**src/rtl/necpu_pkg.sv**
```systemverilog
// Shared types and constants for the NECPU fetch path.
package necpu_pkg;

  localparam int unsigned INST_W = 32;

  localparam int unsigned DEFAULT_RESET_PC = 0;

  // RUN fetches freely, HALT blocks fetches, STEP allows exactly one fetch.
  typedef enum logic [1:0] {
    RUN  = 2'd0,
    HALT = 2'd1,
    STEP = 2'd2
  } fetch_state_e;

endpackage

```
**src/rtl/necpu_fetch_fifo.sv**
```systemverilog
// Prefetch FIFO holding {pc, inst} pairs between instMem and decode.
// Head is combinational and reads zero when empty; flush beats push and pop.
module necpu_fetch_fifo
  import necpu_pkg::*;
#(
  parameter int unsigned ADDR_W = 32,
  parameter int unsigned DEPTH  = 2
) (
  input  logic              clk,
  input  logic              rst,
  input  logic              push,
  input  logic              pop,
  input  logic              flush,
  input  logic [ADDR_W-1:0] push_pc,
  input  logic [INST_W-1:0] push_inst,
  output logic              full,
  output logic              empty,
  output logic [ADDR_W-1:0] head_pc,
  output logic [INST_W-1:0] head_inst
);

  localparam int unsigned IDX_W = (DEPTH > 1) ? $clog2(DEPTH) : 1;
  localparam int unsigned PTR_W = IDX_W + 1;
  localparam logic [PTR_W-1:0] PTR_ONE = PTR_W'(1);

  // Extra MSB on each pointer separates full (MSBs differ) from empty.
  logic [PTR_W-1:0]  wr_ptr;
  logic [PTR_W-1:0]  rd_ptr;
  logic [IDX_W-1:0]  wr_idx;
  logic [IDX_W-1:0]  rd_idx;
  logic              do_push;
  logic              do_pop;

  logic [ADDR_W-1:0] pc_mem   [DEPTH];
  logic [INST_W-1:0] inst_mem [DEPTH];

  assign wr_idx = wr_ptr[IDX_W-1:0];
  assign rd_idx = rd_ptr[IDX_W-1:0];

  assign empty = (wr_ptr == rd_ptr);
  assign full  = (wr_ptr[IDX_W] != rd_ptr[IDX_W]) && (wr_idx == rd_idx);

  assign do_pop  = pop && !empty && !flush;
  assign do_push = push && !flush && (!full || do_pop);

  always_ff @(posedge clk or posedge rst) begin
    if (rst) begin
      wr_ptr <= '0;
      rd_ptr <= '0;
    end else if (flush) begin
      wr_ptr <= '0;
      rd_ptr <= '0;
    end else begin
      if (do_push) begin
        wr_ptr <= wr_ptr + PTR_ONE;
      end
      if (do_pop) begin
        rd_ptr <= rd_ptr + PTR_ONE;
      end
    end
  end

  // Storage needs no reset: the head is masked while empty.
  always_ff @(posedge clk) begin
    if (do_push) begin
      pc_mem[wr_idx]   <= push_pc;
      inst_mem[wr_idx] <= push_inst;
    end
  end

  always_comb begin
    head_pc   = '0;
    head_inst = '0;
    if (!empty) begin
      head_pc   = pc_mem[rd_idx];
      head_inst = inst_mem[rd_idx];
    end
  end

endmodule

```
**src/rtl/necpu_fetch_ctrl.sv**
```systemverilog
// NECPU instruction-fetch sequencer: PC register, prefetch FIFO and decode handshake.
// Optional debug halt/step control is built when NECPU_FETCH_STEP_EN is defined.
module necpu_fetch_ctrl
  import necpu_pkg::*;
#(
  parameter int unsigned       ADDR_W     = 32,
  parameter logic [ADDR_W-1:0] RESET_PC   = ADDR_W'(DEFAULT_RESET_PC),
  parameter int unsigned       FIFO_DEPTH = 2
) (
  input  logic              clk,
  input  logic              rst,
  input  logic              enable,
  output logic [ADDR_W-1:0] imem_addr,
  input  logic [INST_W-1:0] imem_inst,
  input  logic              redirect_valid,
  input  logic [ADDR_W-1:0] redirect_pc,
  output logic              if_valid,
  input  logic              if_ready,
  output logic [INST_W-1:0] if_inst,
  output logic [ADDR_W-1:0] if_pc
`ifdef NECPU_FETCH_STEP_EN
  ,
  input  logic              dbg_halt,
  input  logic              dbg_step,
  output logic              halted
`endif
);

  localparam logic [ADDR_W-1:0] PC_ONE = ADDR_W'(1);

  logic [ADDR_W-1:0] fetch_pc;
  logic              fifo_full;
  logic              fifo_empty;
  logic              push;
  logic              pop;
  logic              permit;

  assign if_valid  = !fifo_empty;
  assign pop       = if_valid && if_ready;
  // A full FIFO still accepts a push when the head leaves in the same cycle.
  assign push      = enable && permit && !redirect_valid && (!fifo_full || pop);
  assign imem_addr = fetch_pc;

  always_ff @(posedge clk or posedge rst) begin
    if (rst) begin
      fetch_pc <= RESET_PC;
    end else if (redirect_valid) begin
      fetch_pc <= redirect_pc;
    end else if (push) begin
      fetch_pc <= fetch_pc + PC_ONE;
    end
  end

  necpu_fetch_fifo #(
    .ADDR_W (ADDR_W),
    .DEPTH  (FIFO_DEPTH)
  ) u_fifo (
    .clk       (clk),
    .rst       (rst),
    .push      (push),
    .pop       (pop),
    .flush     (redirect_valid),
    .push_pc   (fetch_pc),
    .push_inst (imem_inst),
    .full      (fifo_full),
    .empty     (fifo_empty),
    .head_pc   (if_pc),
    .head_inst (if_inst)
  );

`ifdef NECPU_FETCH_STEP_EN
  fetch_state_e state;

  assign permit = (state != HALT);

  // A redirect freezes the FSM so a pending step survives the flush.
  always_ff @(posedge clk or posedge rst) begin
    if (rst) begin
      state  <= RUN;
      halted <= 1'b0;
    end else if (!redirect_valid) begin
      unique case (state)
        RUN: begin
          if (dbg_halt) begin
            state  <= HALT;
            halted <= 1'b1;
          end
        end
        HALT: begin
          if (dbg_step) begin
            state  <= STEP;
            halted <= 1'b0;
          end else if (!dbg_halt) begin
            state  <= RUN;
            halted <= 1'b0;
          end
        end
        STEP: begin
          if (push) begin
            state  <= HALT;
            halted <= 1'b1;
          end
        end
        default: begin
          state  <= RUN;
          halted <= 1'b0;
        end
      endcase
    end
  end
`else
  assign permit = 1'b1;
`endif

endmodule
```
**config.mk**
```make
export PLATFORM = ihp-sg13g2
export DESIGN_NAME = necpu_fetch_ctrl
export DESIGN_NICKNAME = d
export VERILOG_FILES = /design/src/rtl/necpu_pkg.sv /design/src/rtl/necpu_fetch_fifo.sv /design/src/rtl/necpu_fetch_ctrl.sv
export SDC_FILE = /design/constraint.sdc
export NUM_CORES = 1
export LEC_CHECK = 0
export BUFFER_PORTS_ARGS = -buffer_cell sg13g2_buf_2
export CAP_MARGIN = 40
export CELL_PAD_IN_SITES_DETAIL_PLACEMENT = 0
export CELL_PAD_IN_SITES_GLOBAL_PLACEMENT = 2
export CORE_MARGIN = 18
export CORE_UTILIZATION = 39
export DETAILED_ROUTE_END_ITERATION = 16
export GPL_TIMING_DRIVEN = 0
export PLACE_DENSITY_LB_ADDON = 0.25
export SYNTH_ARGS = -nofsm -noshare
export SYNTH_HDL_FRONTEND = slang
export SYNTH_HIERARCHICAL = 1
export SYNTH_SLANG_ARGS = --single-unit
```
**constraint.sdc**
```tcl
create_clock -name clk -period 2.2 [get_ports clk]
set_clock_uncertainty 0.2 [all_clocks]
set_input_delay 0.22 -clock clk [delete_from_list [all_inputs] [get_ports clk]]
set_output_delay 0.22 -clock clk [all_outputs]
set_load 0.005 [all_outputs]
```
After elaboration in Yosys (flattened, before gate mapping)

Memories as Yosys holds them, arrays and structs flattened.
Index checks and enable logic that the tools add are counted.

Register bits after elaboration: 36
Bits in latches: 0
Bits in writable memories: 128
Memory bits (read-only): 0
Output and inout port bits: 97
Word-level logic and storage cells: 37
Memories kept: 2

$add $sub $neg: 3
Multiply operators: 0
Divide/modulo/power cells: 0
Order comparisons: 0
Equality and inequality tests: 3
Shift-type cells: 0
Muxes and demuxes: 10
Bitwise logic cells: 0
Reductions and logical operators: 16

Memory list:

| name            | depth | width | rd ports | clocked after Yosys merged registers in | wr ports | RTL line               | source |
|---|---|---|---|---|---|---|---|
| u_fifo.inst_mem | 2     | 32    | 1        | 0                                       | 1        | necpu_fetch_fifo.sv:35 | `logic [INST_W-1:0] inst_mem [DEPTH];` |
| u_fifo.pc_mem   | 2     | 32    | 1        | 0                                       | 1        | necpu_fetch_fifo.sv:34 | `logic [ADDR_W-1:0] pc_mem [DEPTH];` |

Operators by type and width:

| kind                                                            | number |
|---|---|
| 32-bit 2-to-1 mux                                               | 4 |
| 32-bit by 1-bit adder with 32-bit output, second input constant | 1 |
| 1-bit logical AND                                               | 8 |
| 2-bit 2-to-1 mux                                                | 4 |
| 2-bit nonzero test                                              | 3 |
| 2-bit by 1-bit adder with 2-bit output, second input constant   | 2 |
| 1-bit logical NOT                                               | 3 |
| 2-bit equality test                                             | 1 |
| 1-bit logical OR                                                | 2 |
| 1-bit 2-to-1 mux                                                | 2 |
| 1-bit equality test                                             | 1 |
| 1-bit inequality test                                           | 1 |

Logic depth before layout (Yosys ltp)

Gate-level depths: netlist of the first run.

Word-level depth: 9
Mapped depth: 12

Modules after synthesis

Netlist of the first run, hierarchy kept.

By module, submodules not included:

| module           | times used | cells each | area each (um2) | seq. area each (um2) |
|---|---|---|---|---|
| necpu_fetch_fifo | 1          | 528        | 11447.0         | 6466.5 |
| necpu_fetch_ctrl | 1          | 209        | 3374.8          | 1567.6 |

Least setup slack after synthesis of the first run

OpenSTA, ideal clock, no wires.

Kind: reg-to-reg
Start point: register u_fifo.wr_ptr[1]
End point: memory u_fifo.pc_mem[0][24]
Setup time: 122 ps
Arrival time: 1700 ps
Data required time: 1878 ps
Setup slack: 177 ps
Cell stages (with the launch flop): 13
Clock period less this slack: 2023 ps
Path through: dfrbpq_1 buf_8 xor2_1 nor2_1 buf_1 nand2b_1 a21oi_1 nor2b_1 inv_1 nor4_2 buf_8 buf_16 mux2_1

Cells in the longest elaborated chain, start to end: 9
Elaborated cells on any way between the ends: 15
Those cells by class: 2 x eq/ne; 2 x mux; 11 x reduce/logical

Ends and longest elaborated chain:

| element                                | RTL line               | source |
|---|---|---|
| from (decl)                            | necpu_fetch_fifo.sv:27 | `logic [PTR_W-1:0] wr_ptr;` |
| from (signal assigned)                 | necpu_fetch_fifo.sv:55 | `wr_ptr <= wr_ptr + PTR_ONE;` |
| 2-bit equality test                    | necpu_fetch_fifo.sv:40 | `assign empty = (wr_ptr == rd_ptr);` |
| via fifo_empty                         | necpu_fetch_ctrl.sv:33 | `logic fifo_empty;` |
| 1-bit logical NOT                      | necpu_fetch_ctrl.sv:38 | `assign if_valid = !fifo_empty;` |
| 1-bit logical AND                      | necpu_fetch_ctrl.sv:39 | `assign pop = if_valid && if_ready;` |
| 1-bit logical OR                       | necpu_fetch_ctrl.sv:41 | `assign push = enable && permit && !redirect_valid && (!fifo_full \|\| pop);` |
| 1-bit logical AND                      | necpu_fetch_ctrl.sv:41 |  |
| via push                               | necpu_fetch_ctrl.sv:34 | `logic push;` |
| 1-bit logical AND (2 in a row)         | necpu_fetch_fifo.sv:44 | `assign do_push = push && !flush && (!full \|\| do_pop);` |
| 1-bit 2-to-1 mux                       | necpu_fetch_fifo.sv:65 | `if (do_push) begin` |
| 1-bit 2-to-1 mux (implied by the code) | necpu_fetch_fifo.sv:66 | `pc_mem[wr_idx] <= push_pc;` |
| to (decl)                              | necpu_fetch_fifo.sv:34 |  |

The timed path passes the listed nets, and every way through them passes these cells.

Final worst setup path of the first run

Start point: register u_fifo.wr_ptr[0]
End point: memory u_fifo.pc_mem[1][24]

The elaborated chain is that of the path after synthesis.

==> results of run 1 <==
-- stage by stage --
| step | setup slack [ns] | power (W) |
|---|---|---|
| 6_report | 0.1100 | 0.009468 |
| 5_1_grt | -0.006635 | 0.009835 |
| 4_1_cts | 0.005065 | 0.009520 |
| 3_5_place_dp | -1.320 | 0.006255 |
| 3_3_place_gp | -0.3390 | 0.006209 |
| 2_1_floorplan | 0.1773 | 0.005837 |
-- power groups by stage --
stage | Sequential (W) | Clock [W] | Combinational, W
after detailed placement | 0.00516 | 0 | 0.00109
after CTS | 0.00513 | 0.00320 | 0.00119
after global routing | 0.00519 | 0.00332 | 0.00132
after floorplan | 0.00508 | 0 | 0.000756
after global placement | 0.00516 | 0 | 0.00105
final | 0.00513 | 0.00314 | 0.00119
-- cells in the final DEF, fill, tap and decap left out, drive strengths merged --
cell type,instances
nor2,70
nand2b,3
dlygate4sd3,66
a21oi,70
xor2,19
nor3,4
xnor2,13
or2,1
and4,4
nor2b,70
or4,3
nor4,10
inv,14
nand2,41
nand3,14
nand3b,2
o21ai,30
buf,337
nand4,17
and3,3
mux2,132
tiehi,128
or3,1
dfrbpq,164
a21o,1
and2,3
-- cell usage after synthesis, types with 2 or more instances --
| cell | number | area, um^2 |
|---|---|---|
| nor4_2 | 2 | 43.55 |
| nand3_1 | 14 | 127.0 |
| inv_1 | 10 | 54.43 |
| mux2_2 | 4 | 79.83 |
| nand4_1 | 17 | 185.1 |
| nor3_1 | 3 | 27.22 |
| and4_1 | 4 | 58.06 |
| nand3b_1 | 2 | 25.40 |
| nand2_1 | 41 | 297.6 |
| buf_8 | 9 | 212.3 |
| xor2_1 | 19 | 275.8 |
| xnor2_1 | 13 | 188.7 |
| buf_16 | 6 | 272.2 |
| nor4_1 | 8 | 87.09 |
| buf_2 | 10 | 90.72 |
| or4_1 | 3 | 43.55 |
| mux2_1 | 128 | 2322 |
| a21oi_1 | 70 | 635.0 |
| buf_1 | 25 | 181.4 |
| nand2b_1 | 3 | 27.22 |
| and2_1 | 3 | 27.22 |
| nor2_1 | 70 | 508.0 |
| nor2b_1 | 70 | 635.0 |
| dfrbpq_1 | 164 | 8034 |
| and3_1 | 3 | 38.10 |
| o21ai_1 | 30 | 272.2 |
-- how the worst max path moves through the flow --
stage                           from                   end  slack, ns
global placement    u_fifo/rd_ptr[1]  u_fifo/pc_mem[1][11]      -0.34
finish              u_fifo/wr_ptr[0]  u_fifo/pc_mem[1][24]       0.11
floorplan           u_fifo/wr_ptr[1]  u_fifo/pc_mem[0][24]       0.18
global route        u_fifo/wr_ptr[0]  u_fifo/pc_mem[1][24]     -0.007
CTS                 u_fifo/wr_ptr[0]  u_fifo/pc_mem[1][10]      0.005
detailed placement  u_fifo/rd_ptr[0]  u_fifo/pc_mem[0][30]      -1.32
-- cell families after synthesis --
family,share of synthesized area (%)
other cells,0.04897
compound gates,6.206
xor+xnor,3.134
mux,16.21
buf+inv,5.570
simple gates,14.63
flops,54.20
-- layer usage --
layer / up-vias / share of wire, %
Metal1: 3508 / -
Metal2: 2948 / 54
Metal3: 48 / 45
Metal4: 0 / 0.61
Metal5: - / 0
-- cell type report --
type	count	area, um^2
Buffer	49	762.0
Inverter	10	58.06
Fill cell	2022	16680
Timing Repair Buffer	305	3469
Clock inverter	4	21.77
Tie cell	128	929.0
Sequential cell	164	8036
Multi-Input combinational cell	511	6015
Clock buffer	49	1504
-- sequential cells by signal, indices dropped and copies added (netlist names) --
register         count
u_fifo/rd_ptr        2
imem_addr           32
u_fifo/wr_ptr        2
u_fifo/pc_mem       64
u_fifo/inst_mem     64
-- worst max-delay path, cell delays in order (launching register included) --
cell and delay (ns):
dfrbpq_1 0.17, buf_2 0.08, buf_8 0.09, xor2_1 0.14
nor2_2 0.06, buf_4 0.09, nand2b_2 0.13, a21oi_2 0.08
nor2b_2 0.17, nand3b_1 0.11, a21oi_1 0.09, buf_4 0.13
buf_1 0.07, buf_2 0.07, buf_8 0.08, buf_16 0.07
mux2_1 0.16
-- repair_timing --
item | 4_1_cts | 5_1_grt
setup buffers | 6 | 13
endpoints found under the setup margin | 198 | 156
hold buffers | 66 | 0
endpoints found under the hold margin | 104 | 0
gates resized for setup | 52 | 23
pin swaps | 3 | 4
==> flow_summary.json, run 1 <==
{
  "fin_crit_ns": 2.090,
  "power.leakage_nw": 1212,
  "h-tree-depth": 5,
  "drv_fanout": 1,
  "maxCapViolCount": 0,
  "reg2regPathDepth": 16,
  "p_comb_share_pct": 12.6,
  "n_antenna_cell": 0,
  "dp_hpwl_mm": 25.68,
  "ys_dominant_reg_cell": "dfrbpq_1",
  "busiest_layer": "Metal2",
  "yosys.cell_types.count": 32,
  "hold_ws_ns": 0.1119,
  "reg2reg_from": "u_fifo/wr_ptr[0]",
  "drv_slew": 0,
  "power_density_nw_per_um2": 455.3,
  "io_pins": 166,
  "critPathArrivalTime_ns": 2.14,
  "tns_ns": 0,
  "status": "finished, violations left",
  "ir_worst_vdd_mv": 7.075,
  "p_switching_w": 0.001676,
  "fp.dieH_um": 230.9,
  "route.vias.total": 6504,
  "hold_end": "u_fifo/pc_mem[0][25]",
  "io_buffers": 165,
  "metal3_usage_pct": 13.82,
  "reg2reg_setup_slack_ns": 0.11,
  "grt_max_degree": 17,
  "gr-usage-metal2_pct": 20.69,
  "row_count": 51,
  "wl_metal3_mm": 15.42,
  "worst_slew_pin_slew_ns": 0.3834,
  "netSwitchingFraction_pct": 17.70,
  "syn_avg_cell_area_um2": 20.11,
  "core-area_um2": 37480,
  "setup_viol": 0,
  "drtIter0Drc": 219,
  "required_ns": 2.25,
  "finalNonFillerCells": 1220,
  "nets": 1287,
  "worstReg2RegEnd": "u_fifo/pc_mem[1][24]",
  "hp-class": "flop to flop",
  "cts_root_buffer": "buf_8",
  "die_area_um2": 53340,
  "grtUsageTotal_pct": 8.443,
  "firstDrtPassIters": 4,
  "p_int_w": 0.007790,
  "antenna_found_initial": 0,
  "clk_latency_ns": 0.37,
  "hold_depth": 1,
  "overflow": 0,
  "clk_pin_slew_ns": 0.03,
  "end_kind": "flop",
  "routed_via_density": 5.331,
  "wl_metal4_um": 208,
  "dp_cells": 1085,
  "final_cell_area_um2": 20790,
  "critPathKind": "flop to flop",
  "synth_area_um2": 14820,
  "die_w_um": 230.9,
  "ys_seq_area_share_pct": 54.20,
  "hold_viol_final": 0,
  "area_delta_synth_final_pct": 40.30,
  "ys_warn_count": 4,
  "max_freq_mhz": 478.5,
  "worstSetupStartpointType": "flop",
  "clkPwrFrac_pct": 33.2,
  "grt_first_pass_wirelength_mm": 51.85,
  "violations": "max-fanout violations",
  "drt-metal2-wl_mm": 18.28,
  "wl_per_cell_um": 27.79,
  "cp_max_fo": 8,
  "drtAntennaViolNets": 0,
  "cts_tree": "done",
  "power_frac_seq_pct": 54.2,
  "cts_buffer_depth": 3,
  "wl_mm": 33.91,
  "fin_crit_sh_pct": 95.00,
  "gp_congestion": 0.5237,
  "nWellTaps": 0,
  "metal4_usage_pct": 0,
  "syn_inst": 737,
  "slew_headroom_pct": 84.71,
  "post-route-util_pct": 55.49,
  "ys_seq_elements": 164,
  "grt_pass1_vias": 7184,
  "drive_gt1_share_pct": 23.44,
  "cts_buffers": 49,
  "hp-start": "u_fifo/pc_mem[0][25]",
  "drc": 0,
  "clock-sinks": 164,
  "placed_cell_area_um2": 17650,
  "initial_core_util_pct": 39.55
}
No activity file was read; power rests on OpenSTA's default activity.
==> run 2, diff against run 1 <==
--- a/config.mk
+++ b/config.mk
@@ -10,7 +10,7 @@
 export CELL_PAD_IN_SITES_DETAIL_PLACEMENT = 0
 export CELL_PAD_IN_SITES_GLOBAL_PLACEMENT = 2
 export CORE_MARGIN = 18
-export CORE_UTILIZATION = 39
+export CORE_UTILIZATION = 30
 export DETAILED_ROUTE_END_ITERATION = 16
 export GPL_TIMING_DRIVEN = 0
 export PLACE_DENSITY_LB_ADDON = 0.25
==> flow_summary.json, run 2 (same netlist as run 1, synthesis figures left out) <==
{
  "final_cell_area_um2": 21000,
  "dp_cells": 1084,
  "setup_viol": 0,
  "grt_first_pass_wirelength_mm": 54.34,
  "max_freq_mhz": 480.2,
  "clk_latency_ns": 0.37,
  "drtIter0Drc": 145,
  "status": "finished, violations left",
  "antenna_found_initial": 0,
  "violations": "max-fanout violations",
  "grtUsageTotal_pct": 7.309,
  "required_ns": 2.25,
  "worst_slew_pin_slew_ns": 0.3942,
  "grt_max_degree": 17,
  "nWellTaps": 0,
  "tns_ns": 0,
  "hold_viol_final": 0,
  "routed_via_density": 5.213,
  "placed_cell_area_um2": 17640,
  "worst-path-buf-inv": 7,
  "path_cells": "buf_8 > xor2_1 > nor2_2 > buf_8 > buf_16 > nand2b_2 > a21oi_2 > nor2b_2 > nand3b_1 > a21oi_2 > buf_8 > buf_16 > buf_16 > buf_16 > mux2_1",
  "drive_gt1_share_pct": 23.49,
  "power_w": 0.009516,
  "overflow": 0,
  "drv_fanout": 1,
  "power.leakage_nw": 1873,
  "crit_slowest_cell": "dfrbpq_2",
  "initial_core_util_pct": 30.49,
  "core-area_um2": 48620,
  "hp-class": "primary input to flop",
  "critPathKind": "flop to flop",
  "drtAntennaViolNets": 0,
  "layout_common_cells": "buf_2, dfrbpq_1, mux2_1, tiehi, buf_1",
  "dp_hpwl_mm": 28.07,
  "wl_mm": 36.75,
  "cp_common_cell": "buf_16",
  "io_buffers": 165,
  "cts_tree": "done",
  "power_density_nw_per_um2": 453.1,
  "end_kind": "flop",
  "critPathArrivalTime_ns": 2.13,
  "ir_worst_vdd_mv": 5.978,
  "firstDrtPassIters": 6,
  "clock-sinks": 164,
  "fin_crit_ns": 2.083,
  "n_antenna_cell": 0,
  "area_delta_synth_final_pct": 41.71,
  "slew_headroom_pct": 84.28,
  "wl_per_cell_um": 30.08,
  "rsz0062_at_grt": "yes",
  "cp_top_family": "buffers and inverters",
  "nets": 1289,
  "cts_root_buffer": "buf_8",
  "drv_slew": 0,
  "slowest_delay_ns": 0.20,
  "fp.dieH_um": 258.3,
  "worstSetupStartpointType": "flop",
  "final_common_cell": "buf_2",
  "grt_pass1_vias": 7322,
  "route.vias.total": 6370,
  "h-tree-depth": 5,
  "finalNonFillerCells": 1222,
  "row_count": 58,
  "drc": 0,
  "maxCapViolCount": 0,
  "fin_crit_sh_pct": 94.66,
  "clk_pin_slew_ns": 0.03,
  "die_w_um": 258.3,
  "cts_buffer_depth": 3,
  "cp_max_fo": 8,
  "io_pins": 166,
  "cts_buffers": 49,
  "die_area_um2": 66710,
  "gp_congestion": 0.5064
}
[run 2: through the flow]
step,hold slack (ns),worst slack [ns],util (%)
after floorplan,0.07272,0.1773,-
final,0.02840,0.1174,43.20
after CTS,-0.1756,-0.006864,42.48
after detailed placement,0.1072,-1.585,36.28
after global placement,0.1061,-0.3900,35.46
after global routing,0.02819,-0.02011,43.20
[run 2: worst reg2reg max path, stage delays in order, from the launching register on]
cell and delay (ns):
dfrbpq_2 0.20, buf_8 0.09, xor2_1 0.14, nor2_2 0.08, buf_8 0.09, buf_16 0.08
nand2b_2 0.12, a21oi_2 0.08, nor2b_2 0.15, nand3b_1 0.14, a21oi_2 0.11, buf_8 0.11
buf_16 0.09, buf_16 0.07, buf_16 0.07, mux2_1 0.16
[run 2: report_power, final]
group	internal (W)	switching [W]
Combinational	0.000756	0.000450
Clock	0.00216	0.00101
Sequential	0.00489	0.000248
[run 2: metal layers]
metal	vias up	wire, um	GRT usage (%)
Metal4	2	233	0
Metal5	-	0	0
Metal3	18	17230	12.48
Metal1	3518	-	-
Metal2	2832	19290	17.19
[run 2: worst paths after layout]
kind | from | endpoint | slack [ns] | cells past startpoint
max in group asynchronous | rst | imem_addr[4] | 0.72 | 6
max reg2reg | u_fifo/rd_ptr[0] | u_fifo/pc_mem[1][6] | 0.12 | 15
max | u_fifo/rd_ptr[0] | u_fifo/pc_mem[1][6] | 0.12 | 15
min in group asynchronous | rst | u_fifo/wr_ptr[0] | 0.34 | 3
min reg2reg | u_fifo/pc_mem[0][23] | u_fifo/pc_mem[0][23] | 0.11 | 1
min | redirect_valid | imem_addr[28] | 0.03 | 4
[run 2: timing repair]
action                                  in CTS  in global routing
endpoints found under the setup margin     218                178
hold buffers                                65                  1
hold endpoints to repair                   104                  2
pin swaps                                    3                  5
gates resized for setup                     69                 20
setup buffers                               10                 13
[run 2: area by class of cell]
| class | count | area (um^2) |
|---|---|---|
| Buffer | 48 | 838.3 |
| Sequential cell | 164 | 8038 |
| Multi-Input combinational cell | 511 | 6009 |
| Inverter | 10 | 56.25 |
| Clock inverter | 4 | 21.77 |
| Tie cell | 128 | 929.0 |
| Clock buffer | 49 | 1504 |
| Fill cell | 2986 | 27620 |
| Timing Repair Buffer | 308 | 3607 |
==> run 3, diff against run 2 <==
--- a/config.mk
+++ b/config.mk
@@ -5,12 +5,13 @@
 export SDC_FILE = /design/constraint.sdc
 export NUM_CORES = 1
 export LEC_CHECK = 0
+export ABC_AREA = 1
 export BUFFER_PORTS_ARGS = -buffer_cell sg13g2_buf_2
 export CAP_MARGIN = 40
 export CELL_PAD_IN_SITES_DETAIL_PLACEMENT = 0
 export CELL_PAD_IN_SITES_GLOBAL_PLACEMENT = 2
 export CORE_MARGIN = 18
-export CORE_UTILIZATION = 30
+export CORE_UTILIZATION = 35
 export DETAILED_ROUTE_END_ITERATION = 16
 export GPL_TIMING_DRIVEN = 0
 export PLACE_DENSITY_LB_ADDON = 0.25
==> flow_summary.json, run 3 <==
{
  "ys_dominant_reg_cell": "dfrbpq_1",
  "clk_latency_ns": 0.38,
  "cts_buffer_depth": 3,
  "synth_area_um2": 15700,
  "critPathArrivalTime_ns": 2.55,
  "syn_avg_cell_area_um2": 15.34,
  "grtUsageTotal_pct": 9.636,
  "antenna_found_initial": 0,
  "clock-sinks": 164,
  "n_antenna_cell": 0,
  "die_w_um": 247.8,
  "tns_ns": -1.504,
  "ys_warn_count": 4,
  "cts_tree": "done",
  "wl_metal4_um": 727,
  "ir_worst_vdd_mv": 7.807,
  "drt-metal2-wl_mm": 23.78,
  "drive_gt1_share_pct": 22.70,
  "power.leakage_nw": 1461,
  "io_buffers": 165,
  "final_common_cell": "nand2_1",
  "slew_headroom_pct": 87.01,
  "drtIter0Drc": 426,
  "grt_pass1_vias": 9199,
  "hp-class": "flop to flop",
  "drc": 0,
  "routed_via_density": 5.445,
  "crit_slowest_cell": "dfrbpq_2",
  "grt_first_pass_wirelength_mm": 67.09,
  "wl_metal3_mm": 20.22,
  "synth_top_area_share_pct": 51.19,
  "dp_hpwl_mm": 33.90,
  "path_cells": "nand2_2 > nor3_2 > nand4_1 > buf_2 > nor3_2 > nand4_1 > buf_2 > nor3_2 > nand4_1 > nor3_2 > nand4_1 > nor3_2 > nand4_1 > buf_4 > buf_4 > inv_2 > nand2_2 > xor2_1 > o21ai_1",
  "ys_seq_area_share_pct": 51.19,
  "syn_inst": 1023,
  "end_kind": "flop",
  "io_pins": 166,
  "power_w": 0.009799,
  "fp.dieH_um": 247.8,
  "status": "finished, violations left",
  "p_switching_w": 0.001990,
  "p_comb_share_pct": 14.4,
  "critPathKind": "flop to flop",
  "cts_root_buffer": "buf_8",
  "required_ns": 2.24,
  "area_delta_synth_final_pct": 45.87,
  "fin_crit_sh_pct": 114.1,
  "setup_viol": 8,
  "drtAntennaViolNets": 0,
  "slowest_delay_ns": 0.19,
  "rsz0062_at_grt": "yes",
  "p_int_w": 0.007808,
  "nWellTaps": 0,
  "synthTopCellsByCount": "nand2_1, dfrbpq_1, nand4_1",
  "maxCapViolCount": 0,
  "drv_fanout": 1,
  "core-area_um2": 43910,
  "ys_seq_elements": 164,
  "grt_max_degree": 17,
  "clk_pin_slew_ns": 0.03,
  "yosys.cell_types.count": 24,
  "max_freq_mhz": 398.5,
  "nFillCells": 2607,
  "cts_buffers": 49,
  "wl_mm": 44.73,
  "synthTopCellsByArea": "dfrbpq_1, nand2_1, nand4_1",
  "wl_per_cell_um": 28.20,
  "route.vias.total": 8636,
  "worst-path-buf-inv": 5,
  "firstDrtPassIters": 4,
  "power_density_nw_per_um2": 428.0,
  "drv_slew": 0,
  "die_area_um2": 61390,
  "gp_congestion": 0.5116,
  "hold_viol_final": 0,
  "post-synth-top-count-cell": "nand2_1",
  "cp_max_fo": 3,
  "overflow": 0,
  "initial_core_util_pct": 35.75,
  "cp_top_family": "simple AND/OR/NAND/NOR gates",
  "worstSetupStartpointType": "flop",
  "clkPwrFrac_pct": 32.6,
  "nets": 1652,
  "netSwitchingFraction_pct": 20.31,
  "worst_slew_pin_slew_ns": 0.3257,
  "row_count": 55,
  "violations": "max-fanout violations, negative setup slack",
  "fin_crit_ns": 2.509,
  "h-tree-depth": 5,
  "power_frac_seq_pct": 52.9,
  "worst_slack_ns": -0.3094,
  "layout_common_cells": "nand2_1, buf_2, dfrbpq_1",
  "yosysTopAreaCell": "dfrbpq_1"
}
-- run 3: cell types whose count changed in the layout (fill, tap and decap cells not counted), moves of 19 or more --
| cell | delta |
|---|---|
| a22oi_1 | +30 |
| buf_1 | +69 |
| buf_2 | +29 |
| mux2_1 | -128 |
| nand2_1 | +225 |
| nand2_2 | +19 |
| nand4_1 | +117 |
-- run 3: final timing paths --
kind | startpoint | end | slack [ns] | cells after the start
max in group asynchronous | rst | imem_addr[11] | 0.86 | 5
worst min register to register | u_fifo/inst_mem[0][23] | u_fifo/inst_mem[0][23] | 0.08 | 2
worst max-delay path | imem_addr[1] | imem_addr[28] | -0.31 | 19
worst max register to register | imem_addr[1] | imem_addr[28] | -0.31 | 19
min in group asynchronous | rst | u_fifo/wr_ptr[0] | 0.35 | 3
worst min-delay path | u_fifo/inst_mem[0][23] | u_fifo/inst_mem[0][23] | 0.08 | 2
-- run 3: timing repair --
item | in CTS | in global routing
pin swaps | 24 | 21
setup endpoints to repair | 192 | 163
endpoints found under the hold margin | 104 | 0
resized for setup | 125 | 52
hold buffers | 66 | 0
setup buffers | 54 | 24
cloned | 0 | 0
-- run 3: kinds of logic after synthesis --
group | synth area share (%)
compound gates | 7.738
xor+xnor | 1.942
buf+inv | 7.017
flops | 51.19
other cells | 0.04624
simple gates | 32.07
-- run 3: metal layers --
metal	track usage [%]	part of all wire, %
Metal2	23.72	53
Metal3	15.61	45
Metal4	0.06393	1.6
Metal5	0	0.0022
-- run 3: cell type report --
cell class | instances | area (um^2) | share of cell area, %
tie | 128 | 929.0 | 4.057
clock inverter | 4 | 21.77 | 0.09509
buffer | 86 | 1159 | 5.064
multi-input combinational | 741 | 6628 | 28.95
sequential | 164 | 8049 | 35.15
inverter | 26 | 156.0 | 0.6815
clock buffer | 50 | 1511 | 6.601
timing repair buffer | 387 | 4442 | 19.40
-- run 3: stage by stage --
| step | cells | cell area [um^2] | setup WS, ns | util [%] | hold slack [ns] |
|---|---|---|---|---|---|
| floorplan | 1150 | 16630 | -0.4942 | - | 0.06269 |
| global placement | 1315 | 18130 | -1.213 | 41.29 | 0.07268 |
| detailed placement | 1406 | 18790 | -1.297 | 42.79 | 0.07605 |
| CTS | 1580 | 22580 | -0.4828 | 51.43 | 0.08342 |
| global route | 1586 | 22900 | -0.5716 | 52.14 | 0.09171 |
| finish | 1586 | 22900 | -0.3094 | 52.14 | 0.08016 |
-- run 3: power by group through the flow --
stage	registers, W	clock network (W)	logic, W
2_1_floorplan	0.00514	0	0.000761
3_3_place_gp	0.00521	0	0.00116
3_5_place_dp	0.00522	0	0.00122
4_1_cts	0.00518	0.00324	0.00139
5_1_grt	0.00524	0.00337	0.00158
6_report	0.00519	0.00320	0.00141
-- run 3: worst register-to-register path, stage by stage (launching register included) --
cell	delay, ns
dfrbpq_2	0.19
nand2_2	0.07
nor3_2	0.10
nand4_1	0.10
buf_2	0.11
nor3_2	0.09
nand4_1	0.10
buf_2	0.11
nor3_2	0.09
nand4_1	0.15
nor3_2	0.13
nand4_1	0.18
nor3_2	0.12
nand4_1	0.11
buf_4	0.12
buf_4	0.08
inv_2	0.03
nand2_2	0.06
xor2_1	0.12
o21ai_1	0.09
